$ cat config.mk
export PLATFORM = ihp-sg13g2
export DESIGN_NAME = cycle_readback
export DESIGN_NICKNAME = d
export VERILOG_FILES = /design/src/rtl/cycle_readback_pkg.sv /design/src/rtl/cycle_readback_fifo.sv /design/src/rtl/cycle_readback.sv
export SDC_FILE = /design/constraint.sdc
export NUM_CORES = 1
export LEC_CHECK = 0
export ABC_AREA = 1
export BUFFER_PORTS_ARGS = -buffer_cell sg13g2_buf_2
export CAP_MARGIN = 5
export CORE_MARGIN = 30
export CORE_UTILIZATION = 50
export CTS_CLUSTER_DIAMETER = 80
export DETAILED_ROUTE_END_ITERATION = 6
export PLACE_DENSITY = 0.73
export SETUP_SLACK_MARGIN = 0.05
export SYNTH_ARGS = -nofsm -noshare
export SYNTH_HDL_FRONTEND = slang
export SYNTH_SLANG_ARGS = --single-unit
$ cat constraint.sdc
create_clock -name clk -period 4.73 [get_ports clk]
set_input_delay 0.946 -clock clk [delete_from_list [all_inputs] [get_ports clk]]
set_output_delay 0.946 -clock clk [all_outputs]
set_load 0.02 [all_outputs]
$ cat src/rtl/cycle_readback_pkg.sv
// cycle_readback_pkg: constants and types shared by the arbitrage-cycle
// readback slave and its FIFO.
//   - register addresses of the read-only Avalon map
//   - bit positions inside the DATA register
//   - FIFO entry layout {last, vtx} for the default vertex width
package cycle_readback_pkg;

  localparam int PRED_WIDTH = 7;
  localparam int VTX_WIDTH  = PRED_WIDTH + 1;

  localparam logic [2:0] REG_STATUS = 3'd0;
  localparam logic [2:0] REG_DATA   = 3'd1;
  localparam logic [2:0] REG_INFO   = 3'd2;

  localparam int VALID_BIT = 31;
  localparam int LAST_BIT  = 30;

  // cycles_pending is an 8-bit saturating counter
  localparam logic [7:0] PEND_MAX = 8'hFF;

  // Entry layout; the FIFO itself stores it flattened as {last, vtx}.
  typedef struct packed {
    logic                 last;
    logic [VTX_WIDTH-1:0] vtx;
  } fifo_entry_t;

endpackage

$ cat src/rtl/cycle_readback_fifo.sv
// sync_fifo: single-clock FIFO with registered pointers.
// Ports:
//   clk, reset     clock, synchronous active-high reset
//   push_i/wdata_i write strobe and data (ignored when full)
//   pop_i          read strobe (ignored when empty)
//   rdata_o        head entry, valid while !empty_o
//   full_o/empty_o/count_o  status from registered pointers only
// Pointers carry one extra wrap bit so full and empty are distinguishable.
module sync_fifo #(
  parameter int WIDTH = 9,
  parameter int DEPTH = 16,
  localparam int AW   = $clog2(DEPTH)
) (
  input  logic             clk,
  input  logic             reset,
  input  logic             push_i,
  input  logic [WIDTH-1:0] wdata_i,
  input  logic             pop_i,
  output logic [WIDTH-1:0] rdata_o,
  output logic             full_o,
  output logic             empty_o,
  output logic [AW:0]      count_o
);

  localparam logic [AW:0] FULL_CNT = (AW+1)'(DEPTH);

  logic [WIDTH-1:0] mem_q [DEPTH];
  logic [AW:0]      wptr_q, rptr_q;
  logic             do_push, do_pop;

  assign do_push = push_i && !full_o;
  assign do_pop  = pop_i && !empty_o;

  assign count_o = wptr_q - rptr_q;
  assign full_o  = (count_o == FULL_CNT);
  assign empty_o = (wptr_q == rptr_q);
  assign rdata_o = mem_q[rptr_q[AW-1:0]];

  always_ff @(posedge clk) begin
    if (reset) begin
      wptr_q <= '0;
      rptr_q <= '0;
    end else begin
      if (do_push) wptr_q <= wptr_q + 1'b1;
      if (do_pop)  rptr_q <= rptr_q + 1'b1;
    end
  end

  // Storage needs no reset; only entries between the pointers are visible.
  always_ff @(posedge clk) begin
    if (do_push) mem_q[wptr_q[AW-1:0]] <= wdata_i;
  end

endmodule

$ cat src/rtl/cycle_readback.sv
// cycle_readback: read-direction Avalon-MM slave returning detected arbitrage
// cycles to the HPS. The graph core streams vertex indices (with a last
// marker per cycle) into a FIFO; the HPS drains it through register reads.
// Ports:
//   clk, reset                       clock, synchronous active-high reset
//   in_vtx/in_last/in_valid/in_ready producer stream (ready = !full)
//   chipselect/read/address          Avalon read request, 3-bit register select
//   readdata                         registered read data, latency 1, held
//   irq                              (cycles_pending != 0), only when the
//                                    REPORT_IRQ_EN macro is defined
// Registers: 0 STATUS, 1 DATA (pops one entry), 2 INFO, 3..7 read 0.
module cycle_readback
  import cycle_readback_pkg::*;
#(
  parameter int VTX_W = 8,
  parameter int DEPTH = 16
) (
  input  logic             clk,
  input  logic             reset,
  input  logic [VTX_W-1:0] in_vtx,
  input  logic             in_last,
  input  logic             in_valid,
  output logic             in_ready,
  input  logic             chipselect,
  input  logic             read,
  input  logic [2:0]       address,
  output logic [31:0]      readdata
`ifdef REPORT_IRQ_EN
  ,
  output logic             irq
`endif
);

  localparam int AW = $clog2(DEPTH);

  logic [VTX_W:0] fifo_rdata;
  logic           fifo_full, fifo_empty;
  logic [AW:0]    fifo_count;
  logic           push, pop, rd_req, push_last, pop_last;
  logic [7:0]     pending_q, pending_d;
  logic [31:0]    readdata_q, readdata_d;

  // Ready comes only from registered state; a same-cycle pop never opens it.
  assign in_ready = !fifo_full;
  assign push     = in_valid && in_ready;
  assign rd_req   = chipselect && read;
  assign pop      = rd_req && (address == REG_DATA) && !fifo_empty;

  sync_fifo #(.WIDTH(VTX_W+1), .DEPTH(DEPTH)) u_fifo (
    .clk     (clk),
    .reset   (reset),
    .push_i  (push),
    .wdata_i ({in_last, in_vtx}),
    .pop_i   (pop),
    .rdata_o (fifo_rdata),
    .full_o  (fifo_full),
    .empty_o (fifo_empty),
    .count_o (fifo_count)
  );

  assign push_last = push && in_last;
  assign pop_last  = pop && fifo_rdata[VTX_W];

  // Simultaneous arrival and departure of a last entry cancel out.
  always_comb begin
    pending_d = pending_q;
    if (push_last && !pop_last && pending_q != PEND_MAX)
      pending_d = pending_q + 8'd1;
    else if (!push_last && pop_last && pending_q != 8'd0)
      pending_d = pending_q - 8'd1;
  end

  // Read data is captured on the same edge that performs the pop.
  always_comb begin
    readdata_d = readdata_q;
    if (rd_req) begin
      readdata_d = '0;
      case (address)
        REG_STATUS: begin
          readdata_d[7:0]   = 8'(fifo_count);
          readdata_d[8]     = fifo_empty;
          readdata_d[9]     = fifo_full;
          readdata_d[23:16] = pending_q;
        end
        REG_DATA: begin
          if (!fifo_empty) begin
            readdata_d[VALID_BIT]   = 1'b1;
            readdata_d[LAST_BIT]    = fifo_rdata[VTX_W];
            readdata_d[VTX_W-1:0]   = fifo_rdata[VTX_W-1:0];
          end
        end
        REG_INFO: begin
          readdata_d[15:0]  = 16'(DEPTH);
          readdata_d[23:16] = 8'(VTX_W);
        end
        default: readdata_d = '0;
      endcase
    end
  end

  always_ff @(posedge clk) begin
    if (reset) begin
      pending_q  <= '0;
      readdata_q <= '0;
    end else begin
      pending_q  <= pending_d;
      readdata_q <= readdata_d;
    end
  end

  assign readdata = readdata_q;

`ifdef REPORT_IRQ_EN
  logic irq_q;

  always_ff @(posedge clk) begin
    if (reset) irq_q <= 1'b0;
    else       irq_q <= (pending_d != 8'd0);
  end

  assign irq = irq_q;
`endif

endmodule

$ cat ihp-sg13g2_excerpts/config.mk
# Excerpt of ihp-sg13g2/config.mk
# A value set with ?= is a default, which the design's own settings replace.
export DONT_USE_CELLS += \
sg13g2_lgcp_1 \
sg13g2_sighold \
sg13g2_slgcp_1 \
sg13g2_dfrbp_2
export IO_PLACER_V ?= Metal2
export IO_PLACER_H ?= Metal3
export MIN_ROUTING_LAYER    ?= Metal2
export MAX_ROUTING_LAYER    ?= Metal5
$ cat ihp-sg13g2_excerpts/tech.lef
# Excerpt of ihp-sg13g2/lef/sg13g2_tech.lef
LAYER Metal2
  TYPE ROUTING ;
  DIRECTION VERTICAL ;
  PITCH 0.48 ;
  WIDTH 0.20 ;
END Metal2
LAYER Metal3
  TYPE ROUTING ;
  DIRECTION HORIZONTAL ;
  PITCH 0.42 ;
  WIDTH 0.20 ;
END Metal3
LAYER Metal4
  TYPE ROUTING ;
  DIRECTION VERTICAL ;
  PITCH 0.48 ;
  WIDTH 0.20 ;
END Metal4
LAYER Metal5
  TYPE ROUTING ;
  DIRECTION HORIZONTAL ;
  PITCH 0.42 ;
  WIDTH 0.20 ;
END Metal5
# Excerpt of ihp-sg13g2/lef/sg13g2_stdcell.lef
SITE CoreSite
  CLASS CORE ;
  SIZE 0.48 BY 3.78 ;
END CoreSite
$ cat ihp-sg13g2_excerpts/setRC.tcl
# Excerpt of ihp-sg13g2/setRC.tcl
# kohm/um and pF/um, for estimates until the routed wires are extracted.
set_layer_rc -layer Metal2 -resistance 2.53519E-03 -capacitance 1.69121E-04
set_layer_rc -layer Metal3 -resistance 1.54329E-03 -capacitance 1.82832E-04
set_layer_rc -layer Metal4 -resistance 6.31424E-04 -capacitance 1.66454E-04
set_layer_rc -layer Metal5 -resistance 6.84051E-04 -capacitance 8.57431E-05
set_wire_rc -signal -resistance 2.07259E-03 -capacitance 1.73072E-04
set_wire_rc -clock -resistance 2.48603E-03 -capacitance 1.44812E-04
$ cat ihp-sg13g2_excerpts/cells.lib
/* An excerpt, not the whole library; the values are those that the flow read. Cells: for some kinds
   of gate, the type with the most instances after synthesis of the first run. Some cells of the
   worst setup path after synthesis of the first run are included. Some of that path's arcs have
   their delay table, with only the index points near the path's slews and loads. Of an arc's
   conditions, only those that set its delay on the path are kept. The other tables are samples, cut
   to their first index points. Everything else is left out. */
/* ihp-sg13g2/lib/sg13g2_stdcell_typ_1p20V_25C.lib */
library (sg13g2_stdcell_typ_1p20V_25C) {
  delay_model : table_lookup;
  capacitive_load_unit (1,pf);
  leakage_power_unit : "1pW";
  time_unit : "1ns";
  voltage_unit : "1V";
  nom_temperature : 25;
  nom_voltage : 1.2;
  operating_conditions (sg13g2_stdcell_typ_1p20V_25C) {
    process : 1;
    temperature : 25;
    voltage : 1.2;
  }
  power_lut_template (POWER_7x7ds1) {
    variable_1 : input_transition_time;
    variable_2 : total_output_net_capacitance;
  }
  lu_table_template (TIMING_DELAY_7x7ds1) {
    variable_1 : input_net_transition;
    variable_2 : total_output_net_capacitance;
  }
  power_lut_template (passive_POWER_7x1ds1) {
    variable_1 : input_transition_time;
  }
  cell (sg13g2_a21oi_2) {
    area : 14.5152;
    pin (Y) {
      direction : "output";
      function : "!((A1*A2)+B1)";
      timing () {
        related_pin : "B1";
        timing_sense : negative_unate;
        timing_type : combinational;
        when : "(A1 * !A2)";
        cell_fall (TIMING_DELAY_7x7ds1) {
          index_1 ("0.0186, 0.0966");
          index_2 ("0.001, 0.0468");
          values ( \
            "0.0200406, 0.0739098", \
            "0.0394624, 0.119988" \
          );
        }
      }
    }
    pin (A1) {
      direction : "input";
      capacitance : 0.00581304;
      rise_capacitance : 0.00575811;
      fall_capacitance : 0.00586796;
    }
    pin (A2) {
      direction : "input";
      capacitance : 0.00608028;
      rise_capacitance : 0.00617136;
      fall_capacitance : 0.0059892;
    }
    pin (B1) {
      direction : "input";
      capacitance : 0.00564011;
      rise_capacitance : 0.00578165;
      fall_capacitance : 0.00549856;
    }
  }
  cell (sg13g2_buf_8) {
    area : 23.5872;
    pin (X) {
      direction : "output";
      function : "A";
      timing () {
        related_pin : "A";
        timing_sense : positive_unate;
        timing_type : combinational;
        cell_fall (TIMING_DELAY_7x7ds1) {
          index_1 ("0.0186, 0.0966");
          index_2 ("0.001, 0.1872");
          values ( \
            "0.0630408, 0.128584", \
            "0.100198, 0.166951" \
          );
        }
      }
    }
    pin (A) {
      direction : "input";
      capacitance : 0.00856578;
      rise_capacitance : 0.00870885;
      fall_capacitance : 0.00842272;
    }
  }
  cell (sg13g2_dfrbpq_1) {
    area : 48.9888;
    cell_leakage_power : 510.516;
    pin (Q) {
      direction : "output";
      function : "IQ";
    }
    pin (CLK) {
      direction : "input";
      capacitance : 0.00276968;
      rise_capacitance : 0.00296935;
      fall_capacitance : 0.00253673;
      internal_power () {
        rise_power (passive_POWER_7x1ds1) {
          index_1 ("0.0186, 0.0966");
          values ( \
            "0.0110468, 0.0106605" \
          );
        }
      }
    }
    pin (D) {
      direction : "input";
      capacitance : 0.00141962;
      rise_capacitance : 0.00140953;
      fall_capacitance : 0.00142972;
    }
    pin (RESET_B) {
      direction : "input";
      capacitance : 0.00508666;
      rise_capacitance : 0.00509659;
      fall_capacitance : 0.00507838;
    }
    ff (IQ,IQN) {
      clear : "RESET_B'";
      clocked_on : "CLK";
      next_state : "D";
    }
  }
  cell (sg13g2_inv_1) {
    area : 5.4432;
    pin (Y) {
      direction : "output";
      function : "!(A)";
      timing () {
        related_pin : "A";
        timing_sense : negative_unate;
        timing_type : combinational;
        cell_rise (TIMING_DELAY_7x7ds1) {
          index_1 ("0.0186, 0.0966, 0.174");
          index_2 ("0.001, 0.0234");
          values ( \
            "0.0205647, 0.0848969", \
            "0.0398334, 0.127379", \
            "0.0494593, 0.16103" \
          );
        }
      }
    }
    pin (A) {
      direction : "input";
      capacitance : 0.00286745;
      rise_capacitance : 0.0029192;
      fall_capacitance : 0.00281571;
    }
  }
  cell (sg13g2_nand2_1) {
    area : 7.2576;
    cell_leakage_power : 81.2456;
    pin (Y) {
      direction : "output";
      function : "!(A*B)";
      timing () {
        related_pin : "B";
        timing_sense : negative_unate;
        timing_type : combinational;
        cell_fall (TIMING_DELAY_7x7ds1) {
          index_1 ("0.0186, 0.0966");
          index_2 ("0.001, 0.0234");
          values ( \
            "0.0350609, 0.128175", \
            "0.0596944, 0.16506" \
          );
        }
      }
    }
    pin (A) {
      direction : "input";
      capacitance : 0.00288593;
      rise_capacitance : 0.00292764;
      fall_capacitance : 0.00284422;
    }
    pin (B) {
      direction : "input";
      capacitance : 0.00297812;
      rise_capacitance : 0.00309603;
      fall_capacitance : 0.0028602;
    }
  }
  cell (sg13g2_nor3_2) {
    area : 16.3296;
    pin (Y) {
      direction : "output";
      function : "!(A+B+C)";
      timing () {
        related_pin : "A";
        timing_sense : negative_unate;
        timing_type : combinational;
        cell_fall (TIMING_DELAY_7x7ds1) {
          index_1 ("0.0186, 0.0966");
          index_2 ("0.001, 0.0468");
          values ( \
            "0.0262725, 0.0810748", \
            "0.0566135, 0.128272" \
          );
        }
      }
    }
    pin (A) {
      direction : "input";
      capacitance : 0.00575969;
      rise_capacitance : 0.00569391;
      fall_capacitance : 0.00582547;
    }
    pin (B) {
      direction : "input";
      capacitance : 0.0057518;
      rise_capacitance : 0.00575015;
      fall_capacitance : 0.00575344;
    }
    pin (C) {
      direction : "input";
      capacitance : 0.00557185;
      rise_capacitance : 0.00574315;
      fall_capacitance : 0.00540054;
    }
  }
  cell (sg13g2_o21ai_1) {
    area : 9.072;
    cell_leakage_power : 126.64;
    pin (Y) {
      direction : "output";
      function : "!((A1+A2)*B1)";
      timing () {
        related_pin : "A2";
        timing_sense : negative_unate;
        timing_type : combinational;
        cell_rise (TIMING_DELAY_7x7ds1) {
          index_1 ("0.0186, 0.0966");
          index_2 ("0.001, 0.0234");
          values ( \
            "0.0584838, 0.216364", \
            "0.0878974, 0.251992" \
          );
        }
      }
      internal_power () {
        related_pin : "B1";
        rise_power (POWER_7x7ds1) {
          index_1 ("0.0186, 0.0966, 0.174");
          index_2 ("0.001, 0.0234, 0.039");
          values ( \
            "0.00172614, 0.00224959, 0.00224182", \
            "0.00156982, 0.00200902, 0.00204874", \
            "0.00172095, 0.00186158, 0.00200056" \
          );
        }
      }
    }
    pin (A1) {
      direction : "input";
      capacitance : 0.00337155;
      rise_capacitance : 0.00346418;
      fall_capacitance : 0.00327892;
    }
    pin (A2) {
      direction : "input";
      capacitance : 0.0033406;
      rise_capacitance : 0.00352754;
      fall_capacitance : 0.00315366;
    }
    pin (B1) {
      direction : "input";
      capacitance : 0.00320963;
      rise_capacitance : 0.00329962;
      fall_capacitance : 0.00311964;
    }
  }
}
# ---- Word-level counts from Yosys, hierarchy flattened
# Memory sizes are Yosys's and may differ from the RTL's. A register that Yosys moved wholly into a read port is not among the register bits.
# Index checks and enable logic that the tools add are counted.
dict set report totals {
  regBits 38
  latchBits 0
  ramBits 144
  rom_bits 0
  in_bits 17
  wordCells 46
  memories 1
}
dict set report classes {
  add_sub_neg 5
  multipliers 0
  div 0
  order_cmp 0
  eq_ne 5
  shift 0
  muxes 12
  bitwise 0
  reduce_logical 19
}
# memory depth width read_ports rd_ports_with_merged_regs wr line_no
set mem_list {}
lappend mem_list {u_fifo.mem_q 16 9 1 1 1 cycle_readback_fifo.sv:27} ;# logic [WIDTH-1:0] mem_q [DEPTH];
# op n
set ops {}
lappend ops {{2-to-1 mux 8 bit} 3}
lappend ops {{case mux 8 bit (3 select lines)} 1}
lappend ops {{case mux 8 bit (2 select lines)} 1}
lappend ops {{logical AND 1 bit} 12}
lappend ops {{adder 5 x 1 -> 5 bit (second input constant)} 2}
lappend ops {{adder 8 x 1 -> 8 bit (second input constant)} 1}
lappend ops {{2-to-1 mux 4 bit} 2}
lappend ops {{inequality test 8 bit (second input constant)} 1}
lappend ops {{nonzero test 8 bit} 1}
lappend ops {{subtractor 8 x 1 -> 8 bit (second input constant)} 1}
lappend ops {{2-to-1 mux 2 bit} 3}
lappend ops {{equality test 5 bit} 1}
lappend ops {{equality test 5 bit (second input constant)} 1}
lappend ops {{subtractor 5 bit} 1}
lappend ops {{zero test 1 bit} 4}
lappend ops {{equality test 3 x 1 -> 1 bit (second input constant)} 1}
lappend ops {{equality test 3 x 2 -> 1 bit (second input constant)} 1}
lappend ops {{zero test 3 bit} 1}
lappend ops {{2-to-1 mux 1 bit} 2}
lappend ops {{nonzero test 2 bit} 1}

# ---- Longest topological paths before layout
# Gate-level depths: netlist of the first run.
dict set report logic_depth {
  ltp_word 10
  depth_mapped 24
  depth_no_buf 22
}

# ---- By module
# A second synthesis of the first run with hierarchy kept.
dict set report unflattened {
  cells_unflattened 1274
  area_unflattened_um2 18676.8
}
# module n_inst cells_each area_each_um2 seq_area_each_um2
set modules_own_cells {}
lappend modules_own_cells {sync_fifo 1 1080 15830.6 7740.2}
lappend modules_own_cells {cycle_readback 1 194 2846.3 1371.7}

# ---- Least setup slack after synthesis of the first run
# Ideal clock, no wire load.
dict set report synth_timing {
  path_kind {input port to flip-flop}
  startpoint {input read}
  endpoint {register pending_q[7]}
  setup_time_ns 0.118
  arrival_time_ns 2.218
  path_slack_ns 2.394
  stages 15
  cell_sequence {nand2_1 nor4_1 nand3_1 inv_1 nor3_2 buf_8 nor2_2 a21oi_2 o21ai_1 nand3_1 nand2_2 nand4_1 nand2_1 nand2_1 nor2b_2}
}
dict set report synth_via {
  elab_chain_cells 8
  elab_cells_between_ends 11
}
# item line_no
set synth_lines {}
lappend synth_lines {{start, declared} cycle_readback.sv:25} ;# input logic read,
lappend synth_lines {{logical AND 1 bit (*)} cycle_readback.sv:46} ;# assign rd_req = chipselect && read;
lappend synth_lines {{logical AND 1 bit (*) (2 in series)} cycle_readback.sv:47} ;# assign pop = rd_req && (address == REG_DATA) && !fifo_empty;
lappend synth_lines {{logical AND 1 bit (*)} cycle_readback.sv:62} ;# assign pop_last = pop && fifo_rdata[VTX_W];
lappend synth_lines {{zero test 1 bit} cycle_readback.sv:67} ;# if (push_last && !pop_last && pending_q != PEND_MAX)
lappend synth_lines {{logical AND 1 bit (2 in series)} cycle_readback.sv:67}
lappend synth_lines {{2-to-1 mux 8 bit / nonzero test 2 bit (equally long branches)} --}
lappend synth_lines {{end signal, assigned} cycle_readback.sv:106} ;# pending_q <= pending_d;
lappend synth_lines {{end, declared} cycle_readback.sv:40} ;# logic [7:0] pending_q, pending_d;
# Mark *: on every way between the ends. The rest lies on a longest branch, timed or not.
# A chain may end at the register's enable or synchronous reset.

# ---- The excerpt's cells in the synthesized netlist of the first run
# cell n area_um2
set synth_cell_usage {}
lappend synth_cell_usage {o21ai_1 219 1986.8}
lappend synth_cell_usage {nand2_1 198 1437.0}
lappend synth_cell_usage {dfrbpq_1 186 9111.9}
lappend synth_cell_usage {inv_1 98 533.4}
lappend synth_cell_usage {buf_8 4 94.3}
lappend synth_cell_usage {a21oi_2 2 29.0}
lappend synth_cell_usage {nor3_2 1 16.3}
lappend synth_cell_usage {{types not in the excerpt (26)} 387 3441.4}
lappend synth_cell_usage {{all cells} 1095 16650.3}

# ---- Slew, load and delay along the worst setup path after synthesis of the first run
# Ideal clock, no wire load.
dict set report synth_launch {
  path_kind {input port to flip-flop}
  port_arrival_ns 0.9460
}
# cell pins edge_in_out input_slew_ns load_cap_pF cell_delay_ns t_out_ns
set synth_arcs {}
lappend synth_arcs {nand2_1 B->Y rise->fall 0.0000 0.0133 0.0788 1.0248}
lappend synth_arcs {nor4_1 D->Y fall->rise 0.0836 0.0062 0.1544 1.1791}
lappend synth_arcs {nand3_1 C->Y rise->fall 0.1700 0.0085 0.1491 1.3282}
lappend synth_arcs {inv_1 A->Y fall->rise 0.1037 0.0088 0.0720 1.4002}
lappend synth_arcs {nor3_2 A->Y rise->fall 0.0588 0.0084 0.0522 1.4524}
lappend synth_arcs {buf_8 A->X fall->fall 0.0497 0.0316 0.0887 1.5411}
lappend synth_arcs {nor2_2 B->Y fall->rise 0.0283 0.0088 0.0579 1.5990}
lappend synth_arcs {a21oi_2 B1->Y rise->fall 0.0564 0.0116 0.0450 1.6440}
lappend synth_arcs {o21ai_1 A2->Y fall->rise 0.0587 0.0080 0.1241 1.7681}
lappend synth_arcs {nand3_1 A->Y rise->fall 0.1189 0.0055 0.1048 1.8730}
lappend synth_arcs {nand2_2 A->Y fall->rise 0.0887 0.0109 0.0562 1.9292}
lappend synth_arcs {nand4_1 A->Y rise->fall 0.0453 0.0058 0.1047 2.0338}
lappend synth_arcs {nand2_1 B->Y fall->rise 0.1128 0.0029 0.0625 2.0963}
lappend synth_arcs {nand2_1 A->Y rise->fall 0.0440 0.0026 0.0449 2.1412}
lappend synth_arcs {nor2b_2 B_N->Y fall->fall 0.0326 0.0014 0.0772 2.2184}
dict set report synth_capture {
  arrival_time_ns 2.2184
  required_ns 4.6120
  path_slack_ns 2.3936
}

==> impl_metrics.py, run 1 <==
metrics = {
    "synth": {
        "synth_commonest_cells": "o21ai_1, nand2_1, dfrbpq_1",
        "yosys_warnings": 1,
        "synthMostInstantiatedCell": "o21ai_1",
        "netlist_top_cells_area": "dfrbpq_1, o21ai_1, nand2_1",
        "synth_seq_cells": 186,
        "syn-cell-area_um2": 16700,
        "synth_cell_types": 33,
        "yosysTopAreaCell": "dfrbpq_1",
        "ys_seq_area_share_pct": 54.7,
        "yosysTopAreaCellShare_pct": 54.7,
        "syn-instance-count": 1095,
        "ys.flop_type": "dfrbpq_1",
        "avgSynthCellArea_um2": 15.2,
    },
    "critical_path": {
        "criticalPathCategory": "reg -> reg",
        "crit_path_start_kind": "flip-flop",
        "crit_required_ns": 4.98,
        "arrival_ns": 2.79,
        "rrSetupSlack_ns": 2.19,
        "crit_path_end_kind": "flip-flop",
        "path_max_fanout": 8,
    },
    "finish": {
        "antenna_cells": 0,
        "areaGrowthSynthToFinish_pct": 19.2,
        "layout.nets": 1394,
        "finalInstanceArea_um2": 19800,
        "layout-drive-gt1-share_pct": 8.18,
    },
    "floorplanning": {
        "core_area_um2": 33000,
        "die_w_um": 242,
        "die_h_um": 242,
        "initial_core_util_pct": 50.4,
        "dieArea_um2": 58800,
        "nWellTaps": 0,
        "io_pins": 50,
        "placementRows": 48,
    },
    "sta": {
        "finalMaxSlewViolations": 0,
        "rsz0062_at_grt": "no",
        "fin_setup_tns_ns": 0,
        "fin_crit_sh_pct": 53.7,
        "worstMarginPinSlew_ns": 0.489,
        "setup_violations": 0,
        "report.final.hold_viol_count": 0,
        "drv_fanout": 1,
        "skew_ns": 0.0105,
        "slew_headroom_pct": 80.5,
        "min_period_ns": 2.54,
        "max_freq_ghz": 0.393,
    },
    "place": {
        "port_buffers": 37,
        "dp_hpwl_um": 24400,
        "dpl-instance-area_um2": 18300,
        "gp_congestion": 0.467,
    },
    "detailed_routing": {
        "vias": 7712,
        "drt_iter0_drc": 337,
        "ant_nets": 0,
        "firstDrtPassIters": 4,
        "dr_wl_metal3_um": 13400,
        "drc_errors": 0,
        "wl_per_cell_um": 22.8,
        "wl_metal4_um": 877,
        "wl_um": 31500,
        "viasPerCell": 5.58,
        "wl_metal2_um": 17200,
    },
    "global_route": {
        "grt_max_degree": 17,
        "gr-total-overflow": 0,
        "track_usage_pct": 7.20,
        "grt_pass1_wl_um": 49600,
        "antenna_found_initial": 0,
        "grt_pass1_vias": 7764,
    },
    "run": {
        "drv_cap": 0,
    },
    "clocking": {
        "cts-htree-levels": 5,
        "cts-resized-gates": 0,
        "clockBufferDepth": 3,
        "cts_buffers": 49,
        "cts_tree": "built",
        "cts_setup_buffers": 0,
        "cts-root-buf": "buf_8",
        "clk_latency_ns": 0.37,
        "holdBufCountCts": 0,
        "clk_pin_slew_ns": 0.03,
        "cts_num_sinks": 186,
    },
    "pwr": {
        "p_sw_share_pct": 16.6,
        "leakage_nw": 914,
        "p_sw_uw": 665,
        "power_density_nw_per_um2": 202,
        "power_frac_clock_pct": 37.4,
        "intPower_mw": 3.34,
        "pwr-share-comb_pct": 5.1,
        "seqPwrFrac_pct": 57.5,
        "power.total_mw": 4.00,
        "ir_drop_uv": 3320,
    },
    "status": {
        "outcome": "finished with violations",
        "violations": "max-fanout violations",
    },
    "worst_hold_path": {
        "hold_path_class": "reg -> reg",
    },
}
[layer usage]
layer | track usage [%] | up-vias | part of all wire, %
Metal1 | - | 4112 | -
Metal2 | 18.2 | 3452 | 55
Metal3 | 11.3 | 146 | 43
Metal4 | 0.0445 | 2 | 2.8
Metal5 | 0 | - | 0.048
[layout by cell type (no fill, tap or decap), drive strengths merged]
cell type / instances
a21o: 4
a21oi: 104
a221oi: 1
a22oi: 13
buf: 180
dfrbpq: 186
inv: 110
mux2: 1
nand2: 208
nand2b: 10
nand3: 59
nand3b: 1
nand4: 2
nor2: 46
nor2b: 9
nor3: 19
nor4: 3
o21ai: 219
tiehi: 186
tielo: 12
xnor2: 7
xor2: 1
[per-stage QoR]
stage	utilization (%)	cells	hold WS (ns)	setup WS, ns
final	60.1	1381	0.288	2.19
after CTS	60.1	1381	0.291	2.23
after global placement	55.5	1326	0.277	2.18
after floorplan	-	1291	0.266	2.39
after global routing	60.1	1381	0.295	1.92
after detailed placement	55.5	1326	0.281	2.12
[cells by family (layout without fill, tap and decap cells)]
| kind of cell | Yosys count | count (layout) | synth area share, % |
|---|---|---|---|
| compound gates | 341 | 341 | 18.9 |
| xor+xnor | 8 | 8 | 0.697 |
| buf+inv | 200 | 290 | 8.28 |
| flops | 186 | 186 | 54.7 |
| mux | 1 | 1 | 0.109 |
| other cells | 2 | 198 | 0.0872 |
| simple gates | 357 | 357 | 17.2 |
[critical path, stage by stage, from the launching register on]
cell and delay (ns):
dfrbpq_1 0.28, buf_1 0.20, buf_1 0.16, buf_1 0.18, a21oi_1 0.10, o21ai_1 0.05
nand3_1 0.09, nand3_1 0.05, nand2_1 0.09, nand3_1 0.09, inv_1 0.06, nor3_2 0.12
buf_1 0.18, inv_2 0.08, nand2_1 0.06, nand2_1 0.10, nor2_2 0.10, nand4_1 0.12
o21ai_1 0.09, xnor2_1 0.12, a21oi_1 0.08
[flip-flops by register name, summed over array words and instances, names as in the netlist, named ones only]
signal         count
u_fifo.rptr_q      5
readdata          20
u_fifo.wptr_q      5
pending_q          8
u_fifo.mem_q     144
[power groups by stage]
stage                     clock, mW  sequential [mW]  combinational, mW
after floorplan                   0             2.30              0.157
after global placement            0             2.32              0.196
after detailed placement          0             2.32              0.200
after CTS                      1.52             2.30              0.202
after global routing           1.58             2.31              0.236
final                          1.50             2.30              0.204
[worst paths after layout]
check,from,end,cells past startpoint
worst min register to register,u_fifo.mem_q[5][7],u_fifo.mem_q[5][7],2
worst min-delay path,u_fifo.mem_q[5][7],u_fifo.mem_q[5][7],2
worst max-delay path,flip-flop,pending_q[6],20
worst max register to register,flip-flop,pending_q[6],20
[final cells by class]
| cell class | count | area (µm²) |
|---|---|---|
| Multi-Input combinational cell | 707 | 6150 |
| Sequential cell | 186 | 9110 |
| Tie cell | 198 | 1440 |
| Timing Repair Buffer | 131 | 1020 |
| Inverter | 104 | 591 |
| Fill cell | 1795 | 13200 |
| Clock buffer | 49 | 1500 |
| Clock inverter | 6 | 32.7 |
No activity file was read; power rests on OpenSTA's default activity.
==> run 2: changes to the inputs <==
- clock period: 4.73 -> 2.4 ns (I/O delays scaled with it)
==> impl_metrics.py, run 2 (synthesis results as in run 1) <==
metrics = {
    "status": {
        "outcome": "finished with violations",
        "violations": "max-fanout violations",
    },
    "finish": {
        "finalInstanceArea_um2": 19900,
        "final_cell_mix": "o21ai_1, nand2_1, tiehi",
        "final_cells": 1390,
        "areaGrowthSynthToFinish_pct": 19.7,
        "antenna_cells": 0,
        "nFillCells": 1787,
        "largest_reg_flops": 144,
        "layout-drive-gt1-share_pct": 8.78,
        "layout.nets": 1403,
        "final_common_cell": "o21ai_1",
    },
    "pwr": {
        "leakage_nw": 911,
        "ir_drop_uv": 7350,
        "power_density_nw_per_um2": 397,
    },
    "sta": {
        "max_freq_ghz": 0.478,
        "rsz0062_at_grt": "no",
        "whs_ns": 0.286,
        "drv_fanout": 1,
        "report.final.hold_viol_count": 0,
        "fin_crit_sh_pct": 87.2,
        "worstMarginPinSlew_ns": 0.437,
        "setup_violations": 0,
        "slew_headroom_pct": 82.6,
        "skew_ns": 0.00437,
        "min_period_ns": 2.09,
        "fin_setup_tns_ns": 0,
        "finalMaxSlewViolations": 0,
        "setup_ws_ns": 0.307,
    },
    "floorplanning": {
        "placementRows": 48,
        "nWellTaps": 0,
        "dieArea_um2": 58800,
        "io_pins": 50,
        "die_h_um": 242,
        "initial_core_util_pct": 50.4,
        "core_area_um2": 33000,
        "die_w_um": 242,
    },
    "place": {
        "post-place-ws_ns": 0.207,
        "gp_congestion": 0.476,
        "dp_cells": 1334,
        "dpl-instance-area_um2": 18400,
        "port_buffers": 37,
        "dp_hpwl_um": 24900,
    },
    "critical_path": {
        "crit_required_ns": 2.64,
        "criticalPathCategory": "reg -> reg",
        "crit_path_start_kind": "flip-flop",
        "path_max_fanout": 8,
        "crit_path_end_kind": "flip-flop",
        "arrival_ns": 2.33,
    },
    "detailed_routing": {
        "viasPerCell": 5.62,
        "drc_errors": 0,
        "ant_nets": 0,
        "wl_um": 32700,
        "firstDrtPassIters": 5,
        "wl_per_cell_um": 23.5,
        "vias": 7817,
        "drt_iter0_drc": 438,
    },
    "clocking": {
        "clk_pin_slew_ns": 0.03,
        "cts-root-buf": "buf_8",
        "cts_tree": "built",
        "cts-htree-levels": 5,
        "clockBufferDepth": 3,
        "cts_num_sinks": 186,
        "clk_latency_ns": 0.38,
        "cts_buffers": 49,
    },
    "global_route": {
        "grt_max_degree": 17,
        "grt_pass1_vias": 7673,
        "gr-total-overflow": 0,
        "antenna_found_initial": 0,
        "grt_pass1_wl_um": 50800,
        "track_usage_pct": 7.41,
    },
    "run": {
        "drv_cap": 0,
    },
    "worst_hold_path": {
        "hold_path_class": "reg -> reg",
    },
}
[run 2: repair_timing]
action                     in CTS  in global routing
setup buffers                   0                  1
hold buffers                    0                  0
setup endpoints to repair       0                  4
gates resized for setup         0                  4
[run 2: report_power, final]
part           internal, mW  switching (mW)
clock                  1.99           0.987
combinational         0.139           0.269
sequential             4.46          0.0793
total                  6.58            1.33
[run 2: metal layers]
layer   wire [µm]  part of all wire (%)  vias up  GRT usage, %
Metal1          -                     -     4124             -
Metal3      13700                    42      197          11.2
Metal2      17800                    54     3490          19.3
Metal5         31                 0.095        -             0
Metal4       1200                   3.7        6             0
[run 2: final timing paths]
kind / start / to / slack [ns] / cells after the start
max: u_fifo.wptr_q[2] / u_fifo.mem_q[4][2] / 0.31 / 13
min: u_fifo.mem_q[9][7] / u_fifo.mem_q[9][7] / 0.29 / 2
max reg2reg: u_fifo.wptr_q[2] / u_fifo.mem_q[4][2] / 0.31 / 13
min reg2reg: u_fifo.mem_q[9][7] / u_fifo.mem_q[9][7] / 0.29 / 2
[run 2: per-stage QoR]
step	total power, mW	util, %
floorplan	4.85	-
detailed placement	4.97	55.7
global placement	4.96	55.7
finish	7.92	60.4
global route	8.13	60.4
CTS	7.92	60.3
[run 2: critical path, cell delays in order, from the launching register on]
cell and delay [ns]:
dfrbpq_1 0.27, inv_4 0.05, nor2_2 0.06, inv_1 0.04, nand2_2 0.04, nand3_1 0.13
nand3_1 0.10, nand2_2 0.07, nand2_2 0.06, nand2_1 0.15, nor3_1 0.32, nand2_1 0.37
buf_2 0.20, o21ai_1 0.10
[run 2: layout make-up]
type	count	area [µm²]	share of cell area (%)
Timing Repair Buffer	140	1100	5.53
Clock inverter	6	32.7	0.164
Inverter	104	593	2.98
Clock buffer	49	1500	7.55
Sequential cell	186	9110	45.7
Multi-Input combinational cell	707	6150	30.8
Tie cell	198	1440	7.21
==> run 3: changes to the inputs <==
- ABC_AREA: 1 -> default
==> impl_metrics.py, run 3 <==
metrics = {
    "floorplanning": {
        "placementRows": 48,
        "dieArea_um2": 58500,
        "io_pins": 50,
        "initial_core_util_pct": 50.2,
        "die_w_um": 242,
        "nWellTaps": 0,
        "die_h_um": 242,
        "core_area_um2": 32900,
    },
    "global_route": {
        "grt_max_degree": 17,
        "antenna_found_initial": 0,
        "grt_pass1_vias": 6072,
        "track_usage_pct": 6.59,
        "gr-total-overflow": 0,
        "grt_pass1_wl_um": 43500,
    },
    "synth": {
        "synth_commonest_cells": "dfrbpq_1, mux2_1, nor2_1",
        "ys.flop_type": "dfrbpq_1",
        "syn-instance-count": 669,
        "avgSynthCellArea_um2": 24.7,
        "synth_seq_cells": 186,
        "ys_seq_area_share_pct": 55.2,
        "syn-cell-area_um2": 16500,
        "yosys_warnings": 1,
        "yosysTopAreaCell": "dfrbpq_1",
        "yosysTopAreaCellShare_pct": 55.2,
        "synthMostInstantiatedCell": "dfrbpq_1",
        "netlist_top_cells_area": "dfrbpq_1, mux2_1, mux4_1",
        "synth_cell_types": 41,
    },
    "detailed_routing": {
        "firstDrtPassIters": 4,
        "wl_metal4_um": 461,
        "vias": 5564,
        "dr_wl_metal3_um": 13400,
        "drt_iter0_drc": 246,
        "viasPerCell": 5.86,
        "ant_nets": 0,
        "wl_per_cell_um": 30.1,
        "wl_metal2_um": 14800,
        "drc_errors": 0,
        "wl_um": 28600,
    },
    "pwr": {
        "pwr-share-comb_pct": 5.8,
        "p_sw_share_pct": 15.6,
        "intPower_mw": 6.78,
        "power.total_mw": 8.04,
        "power_frac_clock_pct": 36.7,
        "leakage_nw": 967,
        "p_sw_mw": 1.25,
        "ir_drop_uv": 5050,
        "power_density_nw_per_um2": 412,
        "seqPwrFrac_pct": 57.5,
    },
    "sta": {
        "report.final.hold_viol_count": 0,
        "skew_ns": 0.00368,
        "finalMaxSlewViolations": 0,
        "max_freq_ghz": 0.483,
        "rsz0062_at_grt": "no",
        "worstMarginPinSlew_ns": 0.502,
        "fin_crit_sh_pct": 86.3,
        "min_period_ns": 2.07,
        "fin_setup_tns_ns": 0,
        "setup_violations": 0,
        "slew_headroom_pct": 80.0,
        "drv_fanout": 1,
    },
    "clocking": {
        "cts_setup_buffers": 0,
        "cts_num_sinks": 186,
        "clockBufferDepth": 3,
        "clk_latency_ns": 0.37,
        "cts-resized-gates": 0,
        "cts-htree-levels": 5,
        "cts_tree": "built",
        "cts_buffers": 49,
        "cts-root-buf": "buf_8",
        "holdBufCountCts": 0,
        "clk_pin_slew_ns": 0.03,
    },
    "critical_path": {
        "path_max_fanout": 8,
        "arrival_ns": 2.33,
        "crit_path_start_kind": "flip-flop",
        "criticalPathCategory": "reg -> reg",
        "rrSetupSlack_ns": 0.33,
        "crit_path_end_kind": "flip-flop",
        "crit_required_ns": 2.65,
    },
    "status": {
        "violations": "max-fanout violations",
        "outcome": "finished with violations",
    },
    "place": {
        "gp_congestion": 0.489,
        "dpl-instance-area_um2": 17900,
        "port_buffers": 37,
        "dp_hpwl_um": 21300,
    },
    "finish": {
        "layout-drive-gt1-share_pct": 11.7,
        "antenna_cells": 0,
        "largest_reg_flops": 144,
        "finalInstanceArea_um2": 19500,
        "nFillCells": 1598,
        "final_core_util_pct": 59.2,
        "areaGrowthSynthToFinish_pct": 17.9,
        "final_cell_mix": "dfrbpq_1, tiehi, mux2_1",
        "layout.nets": 962,
    },
    "worst_hold_path": {
        "hold_path_class": "in -> reg",
    },
    "run": {
        "drv_cap": 0,
    },
}
==> run 3: stage by stage <==
step / instances / worst slack, ns / hold WS (ns)
finish: 949 / 0.328 / 0.271
detailed placement: 894 / 0.384 / 0.289
CTS: 949 / 0.341 / 0.245
floorplan: 865 / 0.668 / 0.299
global placement: 894 / 0.417 / 0.287
global route: 949 / 0.160 / 0.243
==> run 3: metal layers <==
layer	vias to the layer above	share of wire, %	global-route usage [%]
Metal1	2943	-	-
Metal2	2546	52	15.7
Metal3	75	47	11.0
Metal4	0	1.6	0.0893
Metal5	-	0	0
==> run 3: kinds of logic (layout without fill, tap and decap cells) <==
group	count (synthesis)	in the layout	synth area share (%)
other cells	2	198	0.0879
flops	186	186	55.2
compound gates	43	43	2.73
buf+inv	93	177	6.18
mux	194	194	26.7
xor+xnor	15	15	1.32
simple gates	136	136	7.79
==> run 3: path summary, 6_finish.rpt <==
check | startpoint | to | cells past startpoint
worst max-delay path | u_fifo.rptr_q[0] | u_fifo.mem_q[6][2] | 11
worst min-delay path | reset | readdata[5] | 2
worst max register to register | u_fifo.rptr_q[0] | u_fifo.mem_q[6][2] | 11
worst min register to register | readdata[8] | readdata[8] | 2
==> run 3: power groups by stage <==
| stage | sequential [mW] | combinational, mW | clock (mW) |
|---|---|---|---|
| floorplan | 4.62 | 0.390 | 0 |
| global placement | 4.66 | 0.448 | 0 |
| detailed placement | 4.66 | 0.455 | 0 |
| CTS | 4.62 | 0.460 | 2.98 |
| global route | 4.64 | 0.507 | 3.11 |
| finish | 4.62 | 0.462 | 2.95 |
==> run 3: cell type report <==
cell class	count	area (µm²)	area share (%)
inverters	9	50.8	0.261
clock buffers	49	1500	7.72
multi-input cells	388	6370	32.7
tie cells	198	1440	7.37
clock inverters	6	32.7	0.168
flip-flops and latches	186	9110	46.8
repair buffers	113	976	5.01
==> run 3: critical path: stages (launching register included) <==
cell and delay (ns):
dfrbpq_1 0.25, nor2b_2 0.17, a221oi_1 0.11, o21ai_1 0.13
buf_1 0.15, nor4_2 0.07, nor2_2 0.11, nand2_2 0.10
buf_1 0.18, nor3_1 0.16, buf_1 0.29, mux2_1 0.23
